The PDK used here is ASAP7 with modified .lib files: the timing, capacitance and power values were changed, while the .lef, .gds and wire RC files are unchanged. All results below are for the modified .lib, and differ from what the original PDK gives.

### src/rtl/io_ring_pwr_seq_if.sv
// Control/status bundle between the IO-ring power sequencer and its environment.
// master drives the supply-good, request and config inputs; slave is the sequencer.
interface io_ring_pwr_seq_if #(
   parameter int CNT_W = 8
);
   logic             vddio_ok_i;
   logic             vdd_ok_i;
   logic             force_off_i;
   logic [CNT_W-1:0] cfg_dly_i;
   logic             err_clr_i;
   logic             pad_ret_o;
   logic             pad_ie_o;
   logic             pad_oe_en_o;
   logic [2:0]       seq_state_o;
   logic             seq_done_o;
   logic             seq_err_o;

   modport master (
      output vddio_ok_i, vdd_ok_i, force_off_i, cfg_dly_i, err_clr_i,
      input  pad_ret_o, pad_ie_o, pad_oe_en_o, seq_state_o, seq_done_o, seq_err_o
   );

   modport slave (
      input  vddio_ok_i, vdd_ok_i, force_off_i, cfg_dly_i, err_clr_i,
      output pad_ret_o, pad_ie_o, pad_oe_en_o, seq_state_o, seq_done_o, seq_err_o
   );
endinterface

### src/rtl/io_ring_pwr_seq.sv
// Always-on sequencer for the EG1D80V IO ring safe-state controls (retention,
// input enable, output enable): ordered power-up/down with per-step delays.
module io_ring_pwr_seq #(
   parameter int CNT_W       = 8,
   parameter int SYNC_STAGES = 2
) (
   input  logic             clk,
   input  logic             rst_n,
   io_ring_pwr_seq_if.slave bus
);

   typedef enum logic [2:0] {
      OFF    = 3'd0,
      UP_RET = 3'd1,
      UP_IE  = 3'd2,
      UP_OE  = 3'd3,
      ON     = 3'd4,
      DN_OE  = 3'd5,
      DN_IE  = 3'd6,
      DN_RET = 3'd7
   } state_e;

   localparam logic [CNT_W-1:0] CNT_ZERO = {CNT_W{1'b0}};
   localparam logic [CNT_W-1:0] CNT_ONE  = {{(CNT_W-1){1'b0}}, 1'b1};

   logic [SYNC_STAGES-1:0] vddio_sync_r;
   logic [SYNC_STAGES-1:0] vdd_sync_r;
   logic                   vddio_s;
   logic                   vdd_s;
   logic                   pwr_ok_s;
   logic                   abort_s;
   logic                   cnt_zero_s;

   state_e           state_r;
   logic [CNT_W-1:0] cnt_r;
   logic             ret_r;
   logic             ie_r;
   logic             oe_r;
   logic             done_r;
   logic             err_r;

   // Supply-good synchronizers; both are asynchronous to clk.
   always_ff @(posedge clk or negedge rst_n) begin
      if (!rst_n) begin
         vddio_sync_r <= {SYNC_STAGES{1'b0}};
         vdd_sync_r   <= {SYNC_STAGES{1'b0}};
      end else begin
         vddio_sync_r <= {vddio_sync_r[SYNC_STAGES-2:0], bus.vddio_ok_i};
         vdd_sync_r   <= {vdd_sync_r[SYNC_STAGES-2:0], bus.vdd_ok_i};
      end
   end

   assign vddio_s    = vddio_sync_r[SYNC_STAGES-1];
   assign vdd_s      = vdd_sync_r[SYNC_STAGES-1];
   assign pwr_ok_s   = vddio_s & vdd_s;
   assign abort_s    = ~vdd_s | bus.force_off_i;
   assign cnt_zero_s = (cnt_r == CNT_ZERO);

   // Sequencer FSM; VDDIO loss outranks everything, then aborts, then step completion.
   always_ff @(posedge clk or negedge rst_n) begin
      if (!rst_n) begin
         state_r <= OFF;
         cnt_r   <= CNT_ZERO;
         ret_r   <= 1'b1;
         ie_r    <= 1'b0;
         oe_r    <= 1'b0;
         done_r  <= 1'b0;
         err_r   <= 1'b0;
      end else if (!vddio_s && (state_r != OFF)) begin
         state_r <= OFF;
         cnt_r   <= CNT_ZERO;
         ret_r   <= 1'b1;
         ie_r    <= 1'b0;
         oe_r    <= 1'b0;
         done_r  <= 1'b0;
         err_r   <= 1'b1;
      end else begin
         if (bus.err_clr_i) begin
            err_r <= 1'b0;
         end
         case (state_r)
            OFF: begin
               if (pwr_ok_s && !bus.force_off_i) begin
                  state_r <= UP_RET;
                  cnt_r   <= bus.cfg_dly_i;
               end
            end
            UP_RET, UP_IE, UP_OE, ON: begin
               // Output enable drops on the same edge the down path is entered.
               if (abort_s) begin
                  state_r <= DN_OE;
                  cnt_r   <= bus.cfg_dly_i;
                  oe_r    <= 1'b0;
                  done_r  <= 1'b0;
               end else if (state_r == ON) begin
                  done_r <= 1'b1;
               end else if (!cnt_zero_s) begin
                  cnt_r <= cnt_r - CNT_ONE;
               end else begin
                  cnt_r <= bus.cfg_dly_i;
                  case (state_r)
                     UP_RET: begin
                        ret_r   <= 1'b0;
                        state_r <= UP_IE;
                     end
                     UP_IE: begin
                        ie_r    <= 1'b1;
                        state_r <= UP_OE;
                     end
                     default: begin
                        oe_r    <= 1'b1;
                        done_r  <= 1'b1;
                        state_r <= ON;
                     end
                  endcase
               end
            end
            DN_OE, DN_IE, DN_RET: begin
               if (!cnt_zero_s) begin
                  cnt_r <= cnt_r - CNT_ONE;
               end else begin
                  cnt_r <= bus.cfg_dly_i;
                  case (state_r)
                     DN_OE: begin
                        state_r <= DN_IE;
                     end
                     DN_IE: begin
                        ie_r    <= 1'b0;
                        state_r <= DN_RET;
                     end
                     default: begin
                        ret_r   <= 1'b1;
                        state_r <= OFF;
                     end
                  endcase
               end
            end
            default: begin
               state_r <= OFF;
               ret_r   <= 1'b1;
               ie_r    <= 1'b0;
               oe_r    <= 1'b0;
               done_r  <= 1'b0;
            end
         endcase
      end
   end

   assign bus.pad_ret_o   = ret_r;
   assign bus.pad_ie_o    = ie_r;
   assign bus.pad_oe_en_o = oe_r;
   assign bus.seq_state_o = state_r;
   assign bus.seq_done_o  = done_r;
   assign bus.seq_err_o   = err_r;

endmodule
### src/flat_wrapper.sv
// flat-port wrapper written by rule: the top's interface ports become plain ports
module io_ring_pwr_seq_flat 
#(
   parameter int CNT_W       = 8,
   parameter int SYNC_STAGES = 2
)
  (clk, rst_n, bus_vddio_ok_i, bus_vdd_ok_i, bus_force_off_i, bus_cfg_dly_i, bus_err_clr_i, bus_pad_ret_o, bus_pad_ie_o, bus_pad_oe_en_o, bus_seq_state_o, bus_seq_done_o, bus_seq_err_o);
  io_ring_pwr_seq_if #(.CNT_W(CNT_W)) bus_i ();
  input  logic clk;
  input  logic rst_n;
  input wire logic [$bits(bus_i.vddio_ok_i)-1:0] bus_vddio_ok_i;
  input wire logic [$bits(bus_i.vdd_ok_i)-1:0] bus_vdd_ok_i;
  input wire logic [$bits(bus_i.force_off_i)-1:0] bus_force_off_i;
  input wire logic [$bits(bus_i.cfg_dly_i)-1:0] bus_cfg_dly_i;
  input wire logic [$bits(bus_i.err_clr_i)-1:0] bus_err_clr_i;
  output wire logic [$bits(bus_i.pad_ret_o)-1:0] bus_pad_ret_o;
  output wire logic [$bits(bus_i.pad_ie_o)-1:0] bus_pad_ie_o;
  output wire logic [$bits(bus_i.pad_oe_en_o)-1:0] bus_pad_oe_en_o;
  output wire logic [$bits(bus_i.seq_state_o)-1:0] bus_seq_state_o;
  output wire logic [$bits(bus_i.seq_done_o)-1:0] bus_seq_done_o;
  output wire logic [$bits(bus_i.seq_err_o)-1:0] bus_seq_err_o;
  assign bus_i.vddio_ok_i = bus_vddio_ok_i;
  assign bus_i.vdd_ok_i = bus_vdd_ok_i;
  assign bus_i.force_off_i = bus_force_off_i;
  assign bus_i.cfg_dly_i = bus_cfg_dly_i;
  assign bus_i.err_clr_i = bus_err_clr_i;
  assign bus_pad_ret_o = bus_i.pad_ret_o;
  assign bus_pad_ie_o = bus_i.pad_ie_o;
  assign bus_pad_oe_en_o = bus_i.pad_oe_en_o;
  assign bus_seq_state_o = bus_i.seq_state_o;
  assign bus_seq_done_o = bus_i.seq_done_o;
  assign bus_seq_err_o = bus_i.seq_err_o;
  io_ring_pwr_seq #(.CNT_W(CNT_W), .SYNC_STAGES(SYNC_STAGES)) u_core (.clk(clk), .rst_n(rst_n), .bus(bus_i));
endmodule
### config.mk
export PLATFORM = asap7
export DESIGN_NAME = io_ring_pwr_seq_flat
export DESIGN_NICKNAME = d
export VERILOG_FILES = /design/src/rtl/io_ring_pwr_seq_if.sv /design/src/rtl/io_ring_pwr_seq.sv /design/src/flat_wrapper.sv
export SDC_FILE = /design/constraint.sdc
export NUM_CORES = 1
export LEC_CHECK = 0
export BUFFER_PORTS_ARGS = -buffer_cell BUFx2_ASAP7_75t_R
export CORE_ASPECT_RATIO = 1.75
export CORE_MARGIN = 1.2
export CORE_UTILIZATION = 50
export CORNER = TC
export CTS_CLUSTER_SIZE = 25
export DETAILED_ROUTE_END_ITERATION = 8
export PLACE_DENSITY = 0.75
export SLEW_MARGIN = 10
export SYNTH_ARGS = -nofsm -noshare
export SYNTH_HDL_FRONTEND = slang
export SYNTH_SLANG_ARGS = --single-unit
export TC_NLDM_LIB_FILES = /design/modified/asap7sc7p5t_AO_RVT_TT_nldm_211120.lib /design/modified/asap7sc7p5t_INVBUF_RVT_TT_nldm_220122.lib /design/modified/asap7sc7p5t_OA_RVT_TT_nldm_211120.lib /design/modified/asap7sc7p5t_SIMPLE_RVT_TT_nldm_211120.lib /design/modified/asap7sc7p5t_SEQ_RVT_TT_nldm_220123.lib
### constraint.sdc
# times in ps, capacitances in fF
create_clock -name clk -period 180 [get_ports clk]
set_input_delay 54 -clock clk [delete_from_list [all_inputs] [get_ports clk]]
set_output_delay 54 -clock clk [all_outputs]
set_load 2 [all_outputs]
### asap7_excerpts/config.mk
# From asap7/config.mk (excerpt)
# The design's config.mk overrides what is set with ?=.
export DONT_USE_CELLS          = *x1p*_ASAP7* *xp*_ASAP7*
export DONT_USE_CELLS          += SDF* ICG*
export IO_PLACER_H             ?= M4
export IO_PLACER_V             ?= M5
export MIN_ROUTING_LAYER       ?= M2
export MIN_CLK_ROUTING_LAYER   ?= M4
export MAX_ROUTING_LAYER       ?= M7
### asap7_excerpts/tech.lef
# From asap7/lef/asap7_tech_1x_201209.lef (excerpt)
LAYER M2
  TYPE ROUTING ;
  DIRECTION HORIZONTAL ;
  WIDTH 0.018 ;
  PITCH 0.045 0.036 ;
END M2
LAYER M3
  TYPE ROUTING ;
  DIRECTION VERTICAL ;
  PITCH 0.036 ;
  WIDTH 0.018 ;
END M3
LAYER M4
  TYPE ROUTING ;
  DIRECTION HORIZONTAL ;
  PITCH 0.048 ;
  WIDTH 0.024 ;
END M4
LAYER M5
  TYPE ROUTING ;
  DIRECTION VERTICAL ;
  PITCH 0.048 ;
  WIDTH 0.024 ;
END M5
LAYER M6
  TYPE ROUTING ;
  DIRECTION HORIZONTAL ;
  PITCH 0.064 ;
  WIDTH 0.032 ;
END M6
LAYER M7
  TYPE ROUTING ;
  DIRECTION VERTICAL ;
  PITCH 0.064 ;
  WIDTH 0.032 ;
  TYPE ROUTING ;
  DIRECTION VERTICAL ;
END M7
# From asap7/lef/asap7sc7p5t_28_R_1x_220121a.lef (excerpt)
SITE asap7sc7p5t
  CLASS CORE ;
  SIZE 0.054 BY 0.270 ;
END asap7sc7p5t
### asap7_excerpts/setRC.tcl
# From asap7/setRC.tcl (excerpt)
# Resistance in kohm and capacitance in fF, per um of wire. Final timing uses extracted values instead.
set_layer_rc -layer M2 -resistance 4.62311E-02 -capacitance 1.84542E-01
set_layer_rc -layer M3 -resistance 3.63251E-02 -capacitance 1.53955E-01
set_layer_rc -layer M4 -resistance 2.03083E-02 -capacitance 1.89434E-01
set_layer_rc -layer M5 -resistance 1.93005E-02 -capacitance 1.71593E-01
set_layer_rc -layer M6 -resistance 1.18619E-02 -capacitance 1.76146E-01
set_layer_rc -layer M7 -resistance 1.25311E-02 -capacitance 1.47030E-01
set_wire_rc -signal -resistance 3.23151E-02 -capacitance 1.73323E-01
set_wire_rc -clock -resistance 5.13971E-02 -capacitance 1.44549E-01
### asap7_excerpts/modified/cells.lib
/* modified .lib (not the original values) */
/* An excerpt, not the whole library; the values are the modified ones that the flow read. Cells:
   for some kinds of gate, the type with the most instances after synthesis of the first run. It
   also covers part of the worst setup path after layout of the first run. Delay tables are given
   for some arcs of that path, cut to the rows and columns near its slews and loads. Where several
   tables fit an arc's edges, the slowest sets its delay; tables that set no delay on this path are
   left out. Further tables are examples, with their first few index points only. Units and nominal
   conditions, the same in each file, are given once. Everything else is left out. */
/* /design/modified/asap7sc7p5t_AO_RVT_TT_nldm_211120.lib (modified) */
library (asap7sc7p5t_AO_RVT_TT_nldm_211120) {
  delay_model : table_lookup;
  capacitive_load_unit (1,ff);
  leakage_power_unit : "1pW";
  time_unit : "1ps";
  voltage_unit : "1V";
  input_threshold_pct_fall : 50;
  input_threshold_pct_rise : 50;
  nom_voltage : 0.7;
  output_threshold_pct_fall : 50;
  output_threshold_pct_rise : 50;
  slew_lower_threshold_pct_fall : 10;
  slew_lower_threshold_pct_rise : 10;
  slew_upper_threshold_pct_fall : 90;
  slew_upper_threshold_pct_rise : 90;
  lu_table_template (delay_template_7x7_x1) {
    variable_1 : input_net_transition;
    variable_2 : total_output_net_capacitance;
  }
  power_lut_template (power_template_7x7_x1) {
    variable_1 : input_transition_time;
    variable_2 : total_output_net_capacitance;
  }
  cell (AO21x1_ASAP7_75t_R) {
    area : 0.08748;
    leakage_power () {
      value : 87.3598;
    }
    pin (Y) {
      direction : output;
      function : "(A1 * A2) + (B)";
      timing () {
        related_pin : "A1";
        timing_sense : positive_unate;
        timing_type : combinational;
        cell_fall (delay_template_7x7_x1) {
          index_1 ("5, 10, 20");
          index_2 ("2.88, 5.76");
          values ( \
            "25.1998, 33.9034", \
            "26.5311, 35.2368", \
            "29.4562, 38.1772" \
          );
        }
      }
      timing () {
        related_pin : "A2";
        timing_sense : positive_unate;
        timing_type : combinational;
        cell_rise (delay_template_7x7_x1) {
          index_1 ("5, 10, 20");
          index_2 ("0.72, 1.44, 2.88");
          values ( \
            "15.1234, 18.0946, 23.497", \
            "16.4963, 19.4614, 24.8674", \
            "19.1008, 22.0551, 27.4844" \
          );
        }
      }
      timing () {
        related_pin : "B";
        timing_sense : positive_unate;
        timing_type : combinational;
        when : "(!A1 * A2)";
        cell_rise (delay_template_7x7_x1) {
          index_1 ("5, 10");
          index_2 ("0.72, 1.44");
          values ( \
            "12.3763, 15.1525", \
            "13.9631, 16.7448" \
          );
        }
      }
      internal_power () {
        related_pin : "B";
        when : "(!A1 * !A2)";
        rise_power (power_template_7x7_x1) {
          index_1 ("5, 10");
          index_2 ("0.72, 1.44");
          values ( \
            "0.0950077, 0.0988184", \
            "0.0910973, 0.0946928" \
          );
        }
      }
    }
    pin (A1) {
      direction : input;
      capacitance : 0.500422;
    }
    pin (A2) {
      direction : input;
      capacitance : 0.513018;
    }
    pin (B) {
      direction : input;
      capacitance : 0.513663;
    }
  }
  cell (AOI22x1_ASAP7_75t_R) {
    area : 0.1458;
    pin (Y) {
      direction : output;
      function : "(!A1 * !B1) + (!A1 * !B2) + (!A2 * !B1) + (!A2 * !B2)";
      timing () {
        related_pin : "B2";
        timing_sense : negative_unate;
        timing_type : combinational;
        when : "(!A1 * A2 * B1)";
        cell_rise (delay_template_7x7_x1) {
          index_1 ("10, 20, 40");
          index_2 ("1.44, 2.88, 5.76");
          values ( \
            "14.6886, 19.8347, 29.958", \
            "16.9905, 22.1685, 32.3503", \
            "20.7859, 26.6871, 37.0241" \
          );
        }
      }
    }
    pin (A1) {
      direction : input;
      capacitance : 0.964125;
    }
    pin (A2) {
      direction : input;
      capacitance : 1.08492;
    }
    pin (B1) {
      direction : input;
      capacitance : 0.87971;
    }
    pin (B2) {
      direction : input;
      capacitance : 1.00922;
    }
  }
}
/* /design/modified/asap7sc7p5t_INVBUF_RVT_TT_nldm_220122.lib (modified) */
library (asap7sc7p5t_INVBUF_RVT_TT_nldm_211120) {
  lu_table_template (delay_template_7x7_x1) {
    variable_1 : input_net_transition;
    variable_2 : total_output_net_capacitance;
  }
  cell (BUFx2_ASAP7_75t_R) {
    area : 0.0729;
    leakage_power () {
      value : 91.4054;
    }
    pin (Y) {
      direction : output;
      function : "A";
    }
    pin (A) {
      direction : input;
      capacitance : 0.619764;
    }
  }
  cell (BUFx3_ASAP7_75t_R) {
    area : 0.08748;
    pin (Y) {
      direction : output;
      function : "A";
      timing () {
        related_pin : "A";
        timing_sense : positive_unate;
        timing_type : combinational;
        cell_fall (delay_template_7x7_x1) {
          index_1 ("20, 40");
          index_2 ("2.88, 5.76, 11.52");
          values ( \
            "18.1773, 20.9796, 25.8571", \
            "22.9182, 25.8134, 30.8365" \
          );
        }
      }
    }
    pin (A) {
      direction : input;
      capacitance : 0.730324;
    }
  }
  cell (INVx1_ASAP7_75t_R) {
    area : 0.04374;
    leakage_power () {
      value : 58.321;
    }
    pin (Y) {
      direction : output;
      function : "!A";
      timing () {
        related_pin : "A";
        timing_sense : negative_unate;
        timing_type : combinational;
        cell_rise (delay_template_7x7_x1) {
          index_1 ("5, 10, 20");
          index_2 ("0.72, 1.44, 2.88");
          values ( \
            "4.14429, 5.90475, 9.3453", \
            "5.21962, 6.96954, 10.3877", \
            "6.95592, 9.16116, 12.6988" \
          );
        }
      }
    }
    pin (A) {
      direction : input;
      capacitance : 0.539337;
    }
  }
}
/* /design/modified/asap7sc7p5t_OA_RVT_TT_nldm_211120.lib (modified) */
library (asap7sc7p5t_OA_RVT_TT_nldm_211120) {
  lu_table_template (delay_template_7x7_x1) {
    variable_1 : input_net_transition;
    variable_2 : total_output_net_capacitance;
  }
  power_lut_template (power_template_7x7_x1) {
    variable_1 : input_transition_time;
    variable_2 : total_output_net_capacitance;
  }
  cell (OA211x2_ASAP7_75t_R) {
    area : 0.11664;
    pin (Y) {
      direction : output;
      function : "(A1 * B * C) + (A2 * B * C)";
      timing () {
        related_pin : "A2";
        timing_sense : positive_unate;
        timing_type : combinational;
        cell_rise (delay_template_7x7_x1) {
          index_1 ("20, 40, 80");
          index_2 ("1.44, 2.88, 5.76");
          values ( \
            "23.9925, 27.3276, 32.8396", \
            "28.4866, 31.777, 37.3028", \
            "34.6987, 38.0976, 43.7093" \
          );
        }
      }
    }
    pin (A1) {
      direction : input;
      capacitance : 0.624758;
    }
    pin (A2) {
      direction : input;
      capacitance : 0.661642;
    }
    pin (B) {
      direction : input;
      capacitance : 0.504079;
    }
    pin (C) {
      direction : input;
      capacitance : 0.517701;
    }
  }
  cell (OA21x2_ASAP7_75t_R) {
    area : 0.10206;
    leakage_power () {
      value : 103.137;
    }
    pin (Y) {
      direction : output;
      function : "(A1 * B) + (A2 * B)";
      internal_power () {
        related_pin : "B";
        when : "(!A1 * A2)";
        rise_power (power_template_7x7_x1) {
          index_1 ("5, 10");
          index_2 ("1.44, 2.88, 5.76");
          values ( \
            "0.113277, 0.118751, 0.124305", \
            "0.110862, 0.116171, 0.121867" \
          );
        }
      }
    }
    pin (A1) {
      direction : input;
      capacitance : 0.709996;
    }
    pin (A2) {
      direction : input;
      capacitance : 0.74866;
    }
    pin (B) {
      direction : input;
      capacitance : 0.732997;
    }
  }
}
/* /design/modified/asap7sc7p5t_SIMPLE_RVT_TT_nldm_211120.lib (modified) */
library (asap7sc7p5t_SIMPLE_RVT_TT_nldm_211120) {
  lu_table_template (delay_template_7x7_x1) {
    variable_1 : input_net_transition;
    variable_2 : total_output_net_capacitance;
  }
  cell (AND3x1_ASAP7_75t_R) {
    area : 0.08748;
    leakage_power () {
      value : 100.76;
    }
    pin (Y) {
      direction : output;
      function : "(A * B * C)";
      timing () {
        related_pin : "A";
        timing_sense : positive_unate;
        timing_type : combinational;
        cell_rise (delay_template_7x7_x1) {
          index_1 ("5, 10, 20");
          index_2 ("0.72, 1.44, 2.88");
          values ( \
            "15.7703, 18.4936, 23.151", \
            "16.7033, 19.4607, 24.0646", \
            "18.7669, 21.445, 26.0942" \
          );
        }
      }
    }
    pin (A) {
      direction : input;
      capacitance : 0.684116;
    }
    pin (B) {
      direction : input;
      capacitance : 0.641497;
    }
    pin (C) {
      direction : input;
      capacitance : 0.640656;
    }
  }
  cell (NAND2x1_ASAP7_75t_R) {
    area : 0.08748;
    leakage_power () {
      value : 63.8648;
    }
    pin (Y) {
      direction : output;
      function : "(!A) + (!B)";
      timing () {
        related_pin : "A";
        timing_sense : negative_unate;
        timing_type : combinational;
        cell_rise (delay_template_7x7_x1) {
          index_1 ("5, 10, 20");
          index_2 ("0.72, 1.44");
          values ( \
            "7.05643, 9.07208", \
            "8.2229, 10.3047", \
            "10.7105, 12.7531" \
          );
        }
      }
    }
    pin (A) {
      direction : input;
      capacitance : 1.21793;
    }
    pin (B) {
      direction : input;
      capacitance : 1.21811;
    }
  }
  cell (NOR2x1_ASAP7_75t_R) {
    area : 0.08748;
    leakage_power () {
      value : 91.0897;
    }
    pin (Y) {
      direction : output;
      function : "(!A * !B)";
      timing () {
        related_pin : "A";
        timing_sense : negative_unate;
        timing_type : combinational;
        cell_rise (delay_template_7x7_x1) {
          index_1 ("5, 10, 20");
          index_2 ("0.72, 1.44");
          values ( \
            "6.2674, 8.16202", \
            "7.28277, 9.19235", \
            "8.89489, 11.0198" \
          );
        }
      }
    }
    pin (A) {
      direction : input;
      capacitance : 0.921251;
    }
    pin (B) {
      direction : input;
      capacitance : 0.935806;
    }
  }
  cell (OR2x2_ASAP7_75t_R) {
    area : 0.08748;
    leakage_power () {
      value : 88.6097;
    }
    pin (Y) {
      direction : output;
      function : "(A) + (B)";
      timing () {
        related_pin : "A";
        timing_sense : positive_unate;
        timing_type : combinational;
        cell_rise (delay_template_7x7_x1) {
          index_1 ("5, 10");
          index_2 ("1.44, 2.88");
          values ( \
            "11.0272, 13.0379", \
            "12.0786, 14.0988" \
          );
        }
      }
    }
    pin (A) {
      direction : input;
      capacitance : 0.516851;
    }
    pin (B) {
      direction : input;
      capacitance : 0.531179;
    }
  }
  cell (TIEHIx1_ASAP7_75t_R) {
    area : 0.04374;
    leakage_power () {
      value : 0.824223;
    }
    pin (H) {
      direction : output;
      function : "1";
    }
  }
  cell (XNOR2x2_ASAP7_75t_R) {
    area : 0.16038;
    leakage_power () {
      value : 141.922;
    }
    pin (Y) {
      direction : output;
      function : "(A * B) + (!A * !B)";
      timing () {
        related_pin : "A";
        timing_sense : positive_unate;
        timing_type : combinational;
        when : "B";
        cell_rise (delay_template_7x7_x1) {
          index_1 ("5, 10");
          index_2 ("1.44, 2.88");
          values ( \
            "24.802, 28.9877", \
            "26.1096, 30.2948" \
          );
        }
      }
    }
    pin (A) {
      direction : input;
      capacitance : 1.13801;
    }
    pin (B) {
      direction : input;
      capacitance : 1.10021;
    }
  }
}
/* /design/modified/asap7sc7p5t_SEQ_RVT_TT_nldm_220123.lib (modified) */
library (asap7sc7p5t_SEQ_RVT_TT_nldm_220123) {
  lu_table_template (delay_template_7x7) {
    variable_1 : input_net_transition;
    variable_2 : total_output_net_capacitance;
  }
  power_lut_template (passive_power_template_7x1) {
    variable_1 : input_transition_time;
  }
  cell (DFFASRHQNx1_ASAP7_75t_R) {
    area : 0.37908;
    leakage_power () {
      value : 210.645;
    }
    pin (QN) {
      direction : output;
      function : "IQN";
      timing () {
        related_pin : "CLK";
        timing_sense : non_unate;
        timing_type : rising_edge;
        cell_fall (delay_template_7x7) {
          index_1 ("20, 40");
          index_2 ("1.44, 2.88, 5.76");
          values ( \
            "45.5162, 52.0605, 61.7311", \
            "49.595, 56.1412, 65.8148" \
          );
        }
      }
    }
    pin (CLK) {
      direction : input;
      capacitance : 0.495302;
      internal_power () {
        when : "(!D * !RESETN * !SETN * !QN)";
        rise_power (passive_power_template_7x1) {
          index_1 ("5, 10, 20");
          values ( \
            "0.19759, 0.19544, 0.191829" \
          );
        }
      }
    }
    pin (D) {
      direction : input;
      capacitance : 0.600997;
    }
    pin (RESETN) {
      direction : input;
      capacitance : 0.791575;
    }
    pin (SETN) {
      direction : input;
      capacitance : 1.15501;
    }
    ff (IQN,IQNN) {
      clear : "!SETN";
      clocked_on : "CLK";
      next_state : "!D";
      preset : "!RESETN";
    }
  }
}
The following results are with the modified .lib, not the original.
Word-level counts from Yosys, hierarchy flattened
Cells that the tools add are included.
{ "op_classes": {"addsub": 1, "multipliers": 0, "n_div": 0, "n_lt_le_gt_ge": 0, "n_eq_ne": 21, "n_shift": 0, "n_mux": 43, "bitwise": 3, "n_reduce_logical": 22} }
{ "ops": {"columns": ["op", "count"], "rows": [
  ["$mux 8", 5],
  ["$mux 1", 26],
  ["$ne 3x1->1 const B", 8],
  ["$pmux 8 s3", 1],
  ["$mux 3", 6],
  ["$reduce_and 7->1", 2],
  ["$eq 3x3->1 const B", 4],
  ["$pmux 3 s2", 2],
  ["$pmux 3 s3", 1],
  ["$reduce_bool 3->1", 3],
  ["$logic_not 8->1", 1],
  ["$ne 4x1->1 const B", 2],
  ["$reduce_and 4->1", 2],
  ["$sub 8x1->8 const B", 1],
  ["$eq 3x2->1 const B", 2],
  ["$ne 3x2->1 const B", 2],
  ["$ne 4x2->1 const B", 1],
  ["$pmux 1 s2", 2],
  ["$reduce_bool 2->1", 2],
  ["$reduce_bool 4->1", 1],
  ["$reduce_or 2->1", 2],
  ["$reduce_or 4->1", 1],
  ["$eq 3x1->1 const B", 1],
  ["$logic_not 3->1", 1],
  ["9 further kinds", 11]
]} }
{ "totals": {"ff_bits": 20, "latchBits": 0, "ramBits": 0, "romBits": 0, "in_bits": 14, "word_cells": 99, "memories": 0} }

Logic depth before layout (Yosys ltp)
Gate-level depths: netlist of the first run.
{ "logic_depth": {"ltp_word": 8, "mapped_depth": 7, "ltp_nobuf": 5} }

Worst setup path after synthesis of the first run
No wires, ideal clock.
{ "synth_timing": {"path_kind": "register -> register", "from": "register u_core.vddio_sync_r[1]", "to": "register u_core.cnt_r[2]", "t_arrival_ps": 197.4, "required_time_ps": 174.8, "setup_slack_ps": -22.7, "stages_incl_launch_ff": 8, "synth_period_minus_slack_ps": 202.7, "path_cell_list": "DFFASRHQNx1 > OR3x1 > XNOR2x1 > OR2x2 > BUFx6f > OA211x2 > AO221x1 > BUFx3"} }
{ "synth_via": {"elab_chain_cells": 4, "word_cells_on_any_way": 8} }
{ "synth_lines": {"columns": ["element", "line", "rtl"], "rows": [
  ["start: declaration", "io_ring_pwr_seq.sv:26", "logic [SYNC_STAGES-1:0] vddio_sync_r;"],
  ["start signal: assignment", "io_ring_pwr_seq.sv:45", "vddio_sync_r <= {SYNC_STAGES{1'b0}};"],
  ["start signal: assignment", "io_ring_pwr_seq.sv:48", "vddio_sync_r <= {vddio_sync_r[SYNC_STAGES-2:0], bus.vddio_ok_i};"],
  ["$and 1x1->1 / $logic_not 1->1 (equally long branches)", "io_ring_pwr_seq.sv:55, io_ring_pwr_seq.sv:69", null],
  ["$logic_and 1x1->1 (on tied branches)", "io_ring_pwr_seq.sv:83, io_ring_pwr_seq.sv:69", null],
  ["$ne 3x1->1 (no source line) / $ne 4x2->1 (equally long branches)", null, null],
  ["$reduce_and 2->1 (no source line)", null, null],
  ["end signal: assignment", "io_ring_pwr_seq.sv:85", "cnt_r <= bus.cfg_dly_i;"],
  ["end signal: assignment", "io_ring_pwr_seq.sv:92", "cnt_r <= bus.cfg_dly_i;"],
  ["end signal: assignment", "io_ring_pwr_seq.sv:98", "cnt_r <= cnt_r - CNT_ONE;"],
  ["end: declaration", "io_ring_pwr_seq.sv:35", "logic [CNT_W-1:0] cnt_r;"]
]} }
Parallel ways exist; a longest one is shown, timed or not.
A chain may end at the register's enable or synchronous reset.

Final worst setup path of the first run
{ "layout_timing": {"from": "register u_core.state_r[1] (netlist: u_core.bus.seq_state_o[1])", "to": "register u_core.cnt_r[0]"} }
{ "layout_via": {"elab_chain_cells": 4, "word_cells_on_any_way": 17} }
{ "layout_lines": {"columns": ["element", "line", "rtl"], "rows": [
  ["start: declaration", "io_ring_pwr_seq.sv:34", "state_e state_r;"],
  ["start signal: assignment", "io_ring_pwr_seq.sv:62", "state_r <= OFF;"],
  ["start signal: assignment", "io_ring_pwr_seq.sv:70", "state_r <= OFF;"],
  ["start signal: assignment", "io_ring_pwr_seq.sv:84", "state_r <= UP_RET;"],
  ["$eq 3x2->1 (tied with other cells)", "io_ring_pwr_seq.sv:81", "case (state_r)"],
  ["$reduce_or 4->1 (tied with other cells)", "io_ring_pwr_seq.sv:81", null],
  ["$pmux 8 s3 (tied with other cells)", "io_ring_pwr_seq.sv:81", null],
  ["$mux 8 / $reduce_and 2->1 (equally long branches)", null, null]
]} }
Parallel ways exist; a longest one is shown, timed or not.

Cells and area after synthesis of the first run, for the excerpt's cell types
{ "synth_cells_by_type": {"columns": ["lib_cell", "count", "total_area_um2"], "rows": [
  ["DFFASRHQNx1", 20, 7.582],
  ["INVx1", 18, 0.787],
  ["OA21x2", 17, 1.735],
  ["AO21x1", 16, 1.400],
  ["NAND2x1", 12, 1.050],
  ["AND3x1", 11, 0.962],
  ["OR2x2", 6, 0.525],
  ["BUFx2", 6, 0.437],
  ["OA211x2", 5, 0.583],
  ["BUFx3", 5, 0.437],
  ["NOR2x1", 5, 0.437],
  ["XNOR2x2", 4, 0.642],
  ["AOI22x1", 1, 0.146],
  ["TIEHIx1", 1, 0.044],
  ["other types (17)", 41, 4.855],
  ["all cells", 168, 21.622]
]} }

Cell delays on the worst setup path of the routed design of the first run
With extracted wires. A load is pins plus wire; the timer also models wire resistance, so a delay can differ from the table's value at that load.
{ "layout_launch": {"path_kind": "register -> register", "launch_clock_arrival_ps": 34.8} }
{ "layout_arcs": {"columns": ["lib_cell", "pins", "edge_in_out", "input_wire_delay_ps", "input_slew_ps", "load_cap_fF", "arc_delay_ps"], "rows": [
  ["DFFASRHQNx1", "CLK to QN", "rise to fall", 0.0, 26.2, 1.82, 48.4],
  ["BUFx3", "A to Y", "fall to fall", 0.2, 22.4, 3.70, 19.4],
  ["AO21x1", "A1 to Y", "fall to fall", 0.4, 10.4, 3.52, 28.3],
  ["AOI22x1", "B2 to Y", "fall to rise", 0.5, 26.7, 4.42, 29.0],
  ["OA211x2", "A2 to Y", "rise to rise", 0.4, 43.9, 0.80, 27.6],
  ["AO21x1", "B to Y", "rise to rise", 0.1, 9.5, 0.70, 13.7],
  ["AO21x1", "A2 to Y", "rise to rise", 0.1, 9.6, 0.81, 16.8]
]} }
{ "layout_capture": {"t_arrival_ps": 219.8, "required_time_ps": 204.2, "setup_slack_ps": -15.6} }

The following results are with the modified .lib, not the original.
==> flow_metrics.env, run 1 <==
export IMPL_status="complete, but fails checks"
export IMPL_violations="negative setup slack"
export IMPL_critPathLaunchType="register"
export IMPL_p_switching_uw=271
export IMPL_worstHoldStart="bus_vddio_ok_i"
export IMPL_drt_first_pass_iters=2
export IMPL_netlist_top_cell_by_area="DFFASRHQNx1"
export IMPL_p_leak_uw=0.0185
export IMPL_fillers=221
export IMPL_clkTransAtPathRegs_ps=28
export IMPL_r2r_end="u_core.cnt_r[0]"
export IMPL_place_area_um2=27.5
export IMPL_hold_viol_final=0
export IMPL_grt_overflow_total=0
export IMPL_fin_skew_ps=3.44
export IMPL_slew_headroom_pct=76.1
export IMPL_comb_power_share_pct=66.1
export IMPL_drv_slew=0
export IMPL_hp_class="input pin to register"
export IMPL_hold_path_depth=1
export IMPL_worst_slack_ps=-15.6
export IMPL_max_freq_ghz=5.11
export IMPL_synth_top_area_share_pct=35.1
export IMPL_p_seq_share_pct=24.2
export IMPL_synth_area_um2=21.6
export IMPL_crit_arrival_ps=220
export IMPL_yosysSeqAreaShare_pct=35.1
export IMPL_port_buffers=21
export IMPL_htreeDepth=1
export IMPL_yosys_most_used_dff="DFFASRHQNx1"
export IMPL_grt_max_degree=21
export IMPL_initial_core_util_pct=52.6
export IMPL_row_count=31
export IMPL_cp_required_ps=204
export IMPL_tightest_slew_ps=76.6
export IMPL_endpoint_kind="register"
export IMPL_antenna_cells=0
export IMPL_async_flop_share_pct=100
export IMPL_crit_type="register to register"
export IMPL_grt_pass1_wl_um=837
export IMPL_cts_buffer_depth=2
export IMPL_switching_share_pct=44.8
export IMPL_wl_m4_um=40
export IMPL_vdd_ir_drop_max_v=0.00906
export IMPL_route_detailed_drc=0
export IMPL_numCtsBuffers=3
export IMPL_highest_layer="M5"
export IMPL_power_density_nw_per_um2=20100
export IMPL_synth_area_top_cells="DFFASRHQNx1 (35%), OA21x2 (8.0%), AO21x1 (6.5%)"
export IMPL_core_um2=41.1
export IMPL_yosysWarnings=1
export IMPL_yosysMostFrequentCell="DFFASRHQNx1"
export IMPL_tritoncts="done"
export IMPL_area_growth_pct=39.3
export IMPL_syn_inst=168
export IMPL_wirelength_um=534
export IMPL_ys_types=31
export IMPL_gp_congestion=0.503
export IMPL_reg2reg_slack_ps=-16
export IMPL_hpwl_um=399
export IMPL_die_h_um=11.1
export IMPL_nets=260
export IMPL_ys_top_cells_by_count="DFFASRHQNx1 (20), INVx1 (18), OA21x2 (17), AO21x1 (16), NAND2x1 (12)"
export IMPL_grt_usage_pct=8.13
export IMPL_r2r_start="u_core.bus.seq_state_o[1]"
export IMPL_dpl_worst_slack_ps=-16.3
export IMPL_ant_nets=0
export IMPL_rsz0062_at_grt="true"
export IMPL_die_area_um2=81.8
export IMPL_drt_iter0_drc=59
export IMPL_clkPwrFrac_pct=9.7
export IMPL_design_portCount=22
export IMPL_worstPathMaxFanout=5
export IMPL_die_w_um=7.37
export IMPL_hold_end="u_core.vddio_sync_r[0]"
export IMPL_finalInstanceArea_um2=30.1
export IMPL_clock_latency_ps=36
export IMPL_power_internal_uw=334
export IMPL_cts_sinks=20
export IMPL_reg2reg_depth=6
export IMPL_grt_pass1_vias=1900
export IMPL_ys_ff_latch=20
export IMPL_finalSetupViolCount=14
export IMPL_vias=1915
export IMPL_wl_per_cell_um=1.75
export IMPL_synth_area_per_cell_um2=0.129
export IMPL_min_period_ps=196
export IMPL_drive_gt1_share_pct=49.2
export IMPL_drv_cap=0
export IMPL_finalSetupTns_ps=-137
export IMPL_wl_m3_um=329
export IMPL_cts_root_buf="BUFx2"
export IMPL_viasPerCell=6.26
export IMPL_drt_m2_wl_um=145
export IMPL_fin_crit_sh_pct=109
==> through the flow <==
| stage | total power, µW | std cells | utilization, % | hold WS [ps] |
|---|---|---|---|---|
| floorplan | 421 | 187 | - | 31.3 |
| global placement | 493 | 288 | 66.8 | 31.7 |
| detailed placement | 501 | 288 | 66.8 | 32.0 |
| CTS | 595 | 300 | 71.5 | 15.5 |
| global route | 628 | 306 | 73.2 | 13.2 |
| finish | 605 | 306 | 73.2 | 15.7 |
==> power by group through the flow <==
stage	clock network [µW]	registers (µW)	logic, µW
final	59.0	146	400
after global placement	0	148	345
after CTS	60.1	146	388
after detailed placement	0	150	351
after floorplan	0	157	265
after global routing	63.3	149	416
==> what timing repair did <==
action	CTS	global route
hold buffers	0	0
resized for setup	22	7
setup endpoints to repair	15	17
pin swaps	8	11
setup buffers	9	7
==> state kept, by name, summed over array words and instances (netlist names) <==
name and flops:
u_core.cnt_r 8, u_core.bus.seq_state_o 3, u_core.vdd_sync_r 2, u_core.vddio_sync_r 2, u_core.bus.pad_ie_o 1, u_core.bus.pad_oe_en_o 1
u_core.bus.pad_ret_o 1, u_core.bus.seq_done_o 1, u_core.bus.seq_err_o 1
==> worst max-delay path, cell delays in order (launching register included) <==
cell	delay, ps
DFFASRHQNx1	48
BUFx3	19
AO21x1	28
AOI22x1	29
OA211x2	28
AO21x1	14
AO21x1	17
==> how the worst max path moves through the flow <==
stage / start / end / slack (ps) / cells past startpoint
after floorplan: u_core.vddio_sync_r[1] / u_core.cnt_r[2] / -21 / 7
after global placement: bus_force_off_i / u_core.cnt_r[2] / -15 / 6
after detailed placement: bus_force_off_i / u_core.cnt_r[2] / -16 / 6
after CTS: u_core.bus.seq_state_o[1] / u_core.bus.pad_oe_en_o / -14 / 7
after global routing: u_core.bus.seq_state_o[1] / u_core.bus.pad_oe_en_o / -16 / 7
final: u_core.bus.seq_state_o[1] / u_core.cnt_r[0] / -16 / 6
==> layout make-up <==
type | count | area [µm²] | share of cell area [%]
clock buffers | 3 | 0.219 | 0.726
inverters | 19 | 0.933 | 3.10
multi-input cells | 116 | 12.6 | 41.9
flip-flops and latches | 20 | 7.58 | 25.2
well taps | 62 | 1.81 | 6.00
tie cells | 20 | 0.875 | 2.90
repair buffers | 66 | 6.09 | 20.2
==> cell families after synthesis <==
kind of cell           synth area share (%)
flip-flops                             35.1
AND/OR/NAND/NOR                        21.6
XOR/XNOR                               5.39
AO/OA/AOI/OAI                          29.1
other                                 0.202
buffers and inverters                  8.63
==> metal layers <==
metal	global-route usage, %	vias to the layer above
M1	-	720
M2	13.2	1072
M3	20.9	106
M4	1.49	17
M5	2.56	0
M6	0	0
M7	0	-
==> layout by cell type, fill, tap and decap left out, drive strengths merged <==
cell type,instances
AND4,3
OR2,6
AO21,16
OR3,3
TIEHI,20
OAI21,1
AOI221,1
OR4,2
XOR2,1
AND3,11
AND5,2
NOR2,5
DFFASRHQN,20
AOI22,1
AO32,6
INV,19
OA21,17
AO221,3
BUF,69
AND2,8
OA22,2
AOI21,2
XNOR2,6
AOI211,1
AO22,2
NAND2,12
OA211,5
No activity file was read; power rests on OpenSTA's default activity.
==> run 2: changes to the inputs <==
GPL_TIMING_DRIVEN = 0   (was unset)
The following results are with the modified .lib, not the original.
==> run 2 against run 1 <==
The run still ends with negative setup slack unresolved. Clock skew increased by 0.13 ps. Total power decreased by 2.3%. Final cell count decreased by 5.6%. Combinational power decreased by 3%. Fmax decreased by 2.9%. First-iteration DRC count decreased by 15%. Via count decreased by 3.3%. Largest cell class unchanged. Highest routed layer unchanged.
==> flow_metrics.env, run 2 (same netlist as run 1, synthesis figures left out) <==
export IMPL_htreeDepth=1
export IMPL_place_area_um2=25.9
export IMPL_grt_usage_pct=7.92
export IMPL_endpoint_kind="register"
export IMPL_finalInstanceArea_um2=28.3
export IMPL_fillers=216
export IMPL_hold_viol_final=0
export IMPL_status="complete, but fails checks"
export IMPL_cp_slowest_stage_delay_ps=53
export IMPL_max_freq_ghz=4.97
export IMPL_tritoncts="done"
export IMPL_largest_register="u_core.cnt_r"
export IMPL_port_buffers=21
export IMPL_fin_crit_sh_pct=112
export IMPL_tightest_slew_ps=75.2
export IMPL_grt_pass1_wl_um=828
export IMPL_viasPerCell=6.41
export IMPL_drt_iter0_drc=50
export IMPL_crit_slowest_cell="DFFASRHQNx1"
export IMPL_die_h_um=11.1
export IMPL_cp_required_ps=204
export IMPL_hp_class="input pin to register"
export IMPL_p_total_uw=591
export IMPL_grt_max_degree=21
export IMPL_row_count=31
export IMPL_worstPathMaxFanout=4
export IMPL_crit_type="register to register"
export IMPL_area_growth_pct=30.9
export IMPL_crit_arrival_ps=225
export IMPL_cp_depth=7
export IMPL_violations="negative setup slack"
export IMPL_initial_core_util_pct=52.6
export IMPL_wl_per_cell_um=1.75
export IMPL_slew_headroom_pct=76.5
export IMPL_reg2reg_depth=7
export IMPL_multi_input_area_um2=12.6
export IMPL_die_w_um=7.37
export IMPL_gp_congestion=0.503
export IMPL_mostFrequentLayoutCells="BUFx3 (23), BUFx2 (23), DFFASRHQNx1 (20), TIEHIx1 (20)"
export IMPL_rsz0062_at_grt="true"
export IMPL_dp_cells=270
export IMPL_route_detailed_drc=0
export IMPL_cts_root_buf="BUFx2"
export IMPL_worstPathCellList="AND4x1 -> BUFx3 -> AND2x4 -> AO21x2 -> AO22x1 -> AO221x1 -> BUFx2"
export IMPL_nets=243
export IMPL_critPathLaunchType="register"
export IMPL_power_density_nw_per_um2=20900
export IMPL_regArea_um2=7.58
export IMPL_fin_skew_ps=3.57
export IMPL_clkTransAtPathRegs_ps=28
export IMPL_stdcell_count=289
export IMPL_grt_overflow_total=0
export IMPL_ant_nets=0
export IMPL_p_leak_uw=0.0160
export IMPL_clock_latency_ps=36
export IMPL_worst_path_buf_inv=2
export IMPL_antenna_cells=0
export IMPL_vias=1852
export IMPL_cp_top_family="compound AO/OA/AOI/OAI gates"
export IMPL_cts_sinks=20
export IMPL_design_portCount=22
export IMPL_hold_path_depth=1
export IMPL_worst_slack_ps=-21.4
export IMPL_drv_slew=0
export IMPL_wirelength_um=506
export IMPL_largest_reg_flops=8
export IMPL_drv_cap=0
export IMPL_cts_buffer_depth=2
export IMPL_min_period_ps=201
export IMPL_drive_gt1_share_pct=45.4
export IMPL_hpwl_um=359
export IMPL_grt_pass1_vias=1776
export IMPL_core_um2=41.1
export IMPL_numCtsBuffers=3
export IMPL_finalSetupTns_ps=-162
export IMPL_drt_first_pass_iters=3
export IMPL_die_area_um2=81.8
export IMPL_vdd_ir_drop_max_v=0.00805
export IMPL_finalSetupViolCount=13
==> run 2: cell types whose count changed in the layout (fill, tap and decap cells not counted), sizes merged <==
cell and delta:
BUF -17
==> run 2: routing by layer <==
metal	track usage [%]	part of all wire (%)	wire, µm
M7	0	0	0
M6	0	0	0
M5	2.36	4.0	20
M4	1.60	7.3	37
M3	19.4	60	303
M2	14.0	29	145
==> run 2: report_power, final <==
part | total, µW | switching (µW) | internal [µW]
combinational | 390 | 200 | 190
clock | 57.9 | 41.8 | 16.2
sequential | 143 | 26.5 | 117
total | 591 | 268 | 323
==> run 2: what timing repair did <==
item	in CTS	in global routing
setup buffers	18	2
hold endpoints to repair	0	0
endpoints found under the setup margin	16	16
pin swaps	18	10
resized for setup	18	4
gates cloned	0	0
hold buffers	0	0
==> run 2: path summary, 6_finish.rpt <==
| path | start | endpoint | slack, ps |
|---|---|---|---|
| worst min register to register | u_core.vddio_sync_r[0] | u_core.vddio_sync_r[1] | 30 |
| worst max register to register | u_core.cnt_r[2] | u_core.cnt_r[7] | -21 |
| max in group asynchronous | rst_n | u_core.bus.pad_ret_o | 120 |
| worst max-delay path | u_core.cnt_r[2] | u_core.cnt_r[7] | -21 |
| worst min-delay path | bus_vddio_ok_i | u_core.vddio_sync_r[0] | 15 |
| min in group asynchronous | rst_n | u_core.cnt_r[0] | 27 |
==> run 2: area by class of cell <==
class,count,area share [%]
multi-input cells,116,44.5
inverters,19,3.14
tie cells,20,3.09
repair buffers,41,12.1
flip-flops and latches,20,26.8
plain buffers,8,3.25
clock buffers,3,0.773
well taps,62,6.39
==> run 2: stage by stage <==
stage,util [%],hold slack (ps),worst slack [ps]
finish,68.8,15.5,-21.4
floorplan,-,31.3,-21.0
detailed placement,63.0,31.9,-36.8
CTS,67.8,15.5,-18.2
global placement,63.0,31.8,-35.4
global route,68.8,14.1,-24.5
==> run 3: changes to the inputs <==
SETUP_SLACK_MARGIN = 5.0   (was unset)
The following results are with the modified .lib, not the original.
==> run 3 against run 2 <==
The run still ends with negative setup slack unresolved. Critical path type unchanged. Global-route usage decreased by 0.080 points. Core utilization increased by 2.7 points. Clock power up 2%. Die area is the same. Combinational power grew 7.7%. Fmax grew 0.83%. Worst hold slack lost 0.20 ps. Total power rose by 5.1%. Routed wire length fell by 1.4%. Non-clock buffer count rose by 5.
==> flow_metrics.env, run 3 (same netlist as run 1, synthesis figures left out) <==
export IMPL_clkTransAtPathRegs_ps=28
export IMPL_port_buffers=21
export IMPL_hp_class="input pin to register"
export IMPL_wl_per_cell_um=1.70
export IMPL_finalInstanceArea_um2=29.4
export IMPL_busiest_layer="M3"
export IMPL_grtUsagem2_pct=14.2
export IMPL_vdd_ir_drop_max_v=0.00953
export IMPL_grt_overflow_total=0
export IMPL_finalSetupViolCount=13
export IMPL_design_portCount=22
export IMPL_reg2reg_depth=6
export IMPL_die_area_um2=81.8
export IMPL_regArea_um2=7.58
export IMPL_max_freq_ghz=5.01
export IMPL_route_detailed_drc=0
export IMPL_numCtsBuffers=3
export IMPL_vias=1832
export IMPL_min_period_ps=200
export IMPL_critPathLaunchType="register"
export IMPL_grt_pass1_vias=1806
export IMPL_endpoint_kind="register"
export IMPL_finalSetupTns_ps=-167
export IMPL_multi_input_area_um2=12.8
export IMPL_tightest_slew_ps=74.1
export IMPL_fillers=233
export IMPL_core_um2=41.1
export IMPL_fin_skew_ps=3.89
export IMPL_die_h_um=11.1
export IMPL_antenna_cells=0
export IMPL_p_total_uw=622
export IMPL_cts_sinks=20
export IMPL_fin_crit_sh_pct=111
export IMPL_initial_core_util_pct=52.6
export IMPL_hold_path_depth=1
export IMPL_worstPathCellList="BUFx6f -> AO21x2 -> AOI22x1 -> OA211x2 -> AO21x1 -> AO21x1"
export IMPL_die_w_um=7.37
export IMPL_drive_gt1_share_pct=47.4
export IMPL_grt_use_m3_pct=19.0
export IMPL_nets=248
export IMPL_drv_cap=0
export IMPL_cts_buffer_depth=2
export IMPL_gp_congestion=0.496
export IMPL_largest_register="u_core.cnt_r"
export IMPL_hpwl_um=357
export IMPL_violations="negative setup slack"
export IMPL_cp_slowest_stage_delay_ps=56
export IMPL_cp_depth=6
export IMPL_largest_reg_flops=8
export IMPL_p_leak_uw=0.0173
export IMPL_ant_nets=0
export IMPL_hold_viol_final=0
export IMPL_stdcell_count=294
export IMPL_utilization_pct=71.5
export IMPL_cp_required_ps=205
export IMPL_htreeDepth=1
export IMPL_drv_slew=0
export IMPL_path_common_cell="AO21x1"
export IMPL_worstPathMaxFanout=5
export IMPL_use_m4_pct=1.33
export IMPL_dp_cells=270
export IMPL_crit_arrival_ps=224
export IMPL_drt_iter0_drc=30
export IMPL_power_density_nw_per_um2=21100
export IMPL_cp_top_family="compound AO/OA/AOI/OAI gates"
export IMPL_worst_path_buf_inv=1
export IMPL_status="complete, but fails checks"
export IMPL_tritoncts="done"
export IMPL_grt_max_degree=21
export IMPL_slew_headroom_pct=76.8
export IMPL_viasPerCell=6.23
export IMPL_crit_type="register to register"
export IMPL_crit_slowest_cell="DFFASRHQNx1"
export IMPL_grt_pass1_wl_um=816
export IMPL_worst_slack_ps=-19.7
export IMPL_row_count=31
export IMPL_rsz0062_at_grt="true"
export IMPL_drt_first_pass_iters=2
export IMPL_ctsHoldBuffers=0
export IMPL_area_growth_pct=36.1
export IMPL_grt_usage_pct=7.84
export IMPL_cts_root_buf="BUFx2"
export IMPL_clock_latency_ps=37
export IMPL_mostFrequentLayoutCells="BUFx3 (22), BUFx2 (22), DFFASRHQNx1 (20), TIEHIx1 (20), OA21x2 (17)"
export IMPL_place_area_um2=26.0
export IMPL_wirelength_um=499
==> run 3: area by class of cell <==
| type | count | area share, % |
|---|---|---|
| buffer | 8 | 3.42 |
| clock buffer | 3 | 0.743 |
| inverter | 19 | 3.22 |
| multi-input combinational | 116 | 43.6 |
| sequential | 20 | 25.8 |
| tap | 62 | 6.14 |
| tie | 20 | 2.97 |
| timing repair buffer | 46 | 14.2 |
==> run 3: per-layer routing <==
metal | vias up | wire, µm
M3 | 105 | 294
M7 | - | 0
M6 | 0 | 0
M2 | 1011 | 146
M5 | 0 | 21
M4 | 21 | 37
M1 | 695 | -
==> run 3: path summary, 6_finish.rpt <==
| path | startpoint | end | slack [ps] |
|---|---|---|---|
| worst max-delay path | u_core.bus.seq_state_o[0] | u_core.cnt_r[0] | -20 |
| worst min-delay path | bus_vddio_ok_i | u_core.vddio_sync_r[0] | 15 |
| worst max register to register | u_core.bus.seq_state_o[0] | u_core.cnt_r[0] | -20 |
| worst min register to register | u_core.vddio_sync_r[0] | u_core.vddio_sync_r[1] | 31 |
| max in group asynchronous | rst_n | u_core.bus.pad_ret_o | 122 |
| min in group asynchronous | rst_n | u_core.cnt_r[0] | 26 |
==> run 3: power breakdown <==
part | internal, µW | leakage (µW) | switching, µW | total (µW)
Clock | 16.2 | 0.000137 | 42.6 | 58.8
Sequential | 117 | 0.00243 | 25.9 | 143
Combinational | 211 | 0.0148 | 209 | 420
==> run 3: metrics by stage <==
step | worst slack (ps) | hold WS, ps
after CTS | -17.6 | 15.9
final | -19.7 | 15.3
after global routing | -22.8 | 12.8
after global placement | -35.4 | 31.8
after floorplan | -21.0 | 31.3
after detailed placement | -37.0 | 32.4
==> run 3: timing repair <==
item	CTS	global route
setup endpoints to repair	17	17
resized for setup	28	6
endpoints found under the hold margin	0	0
pin swaps	23	7
setup buffers	24	2
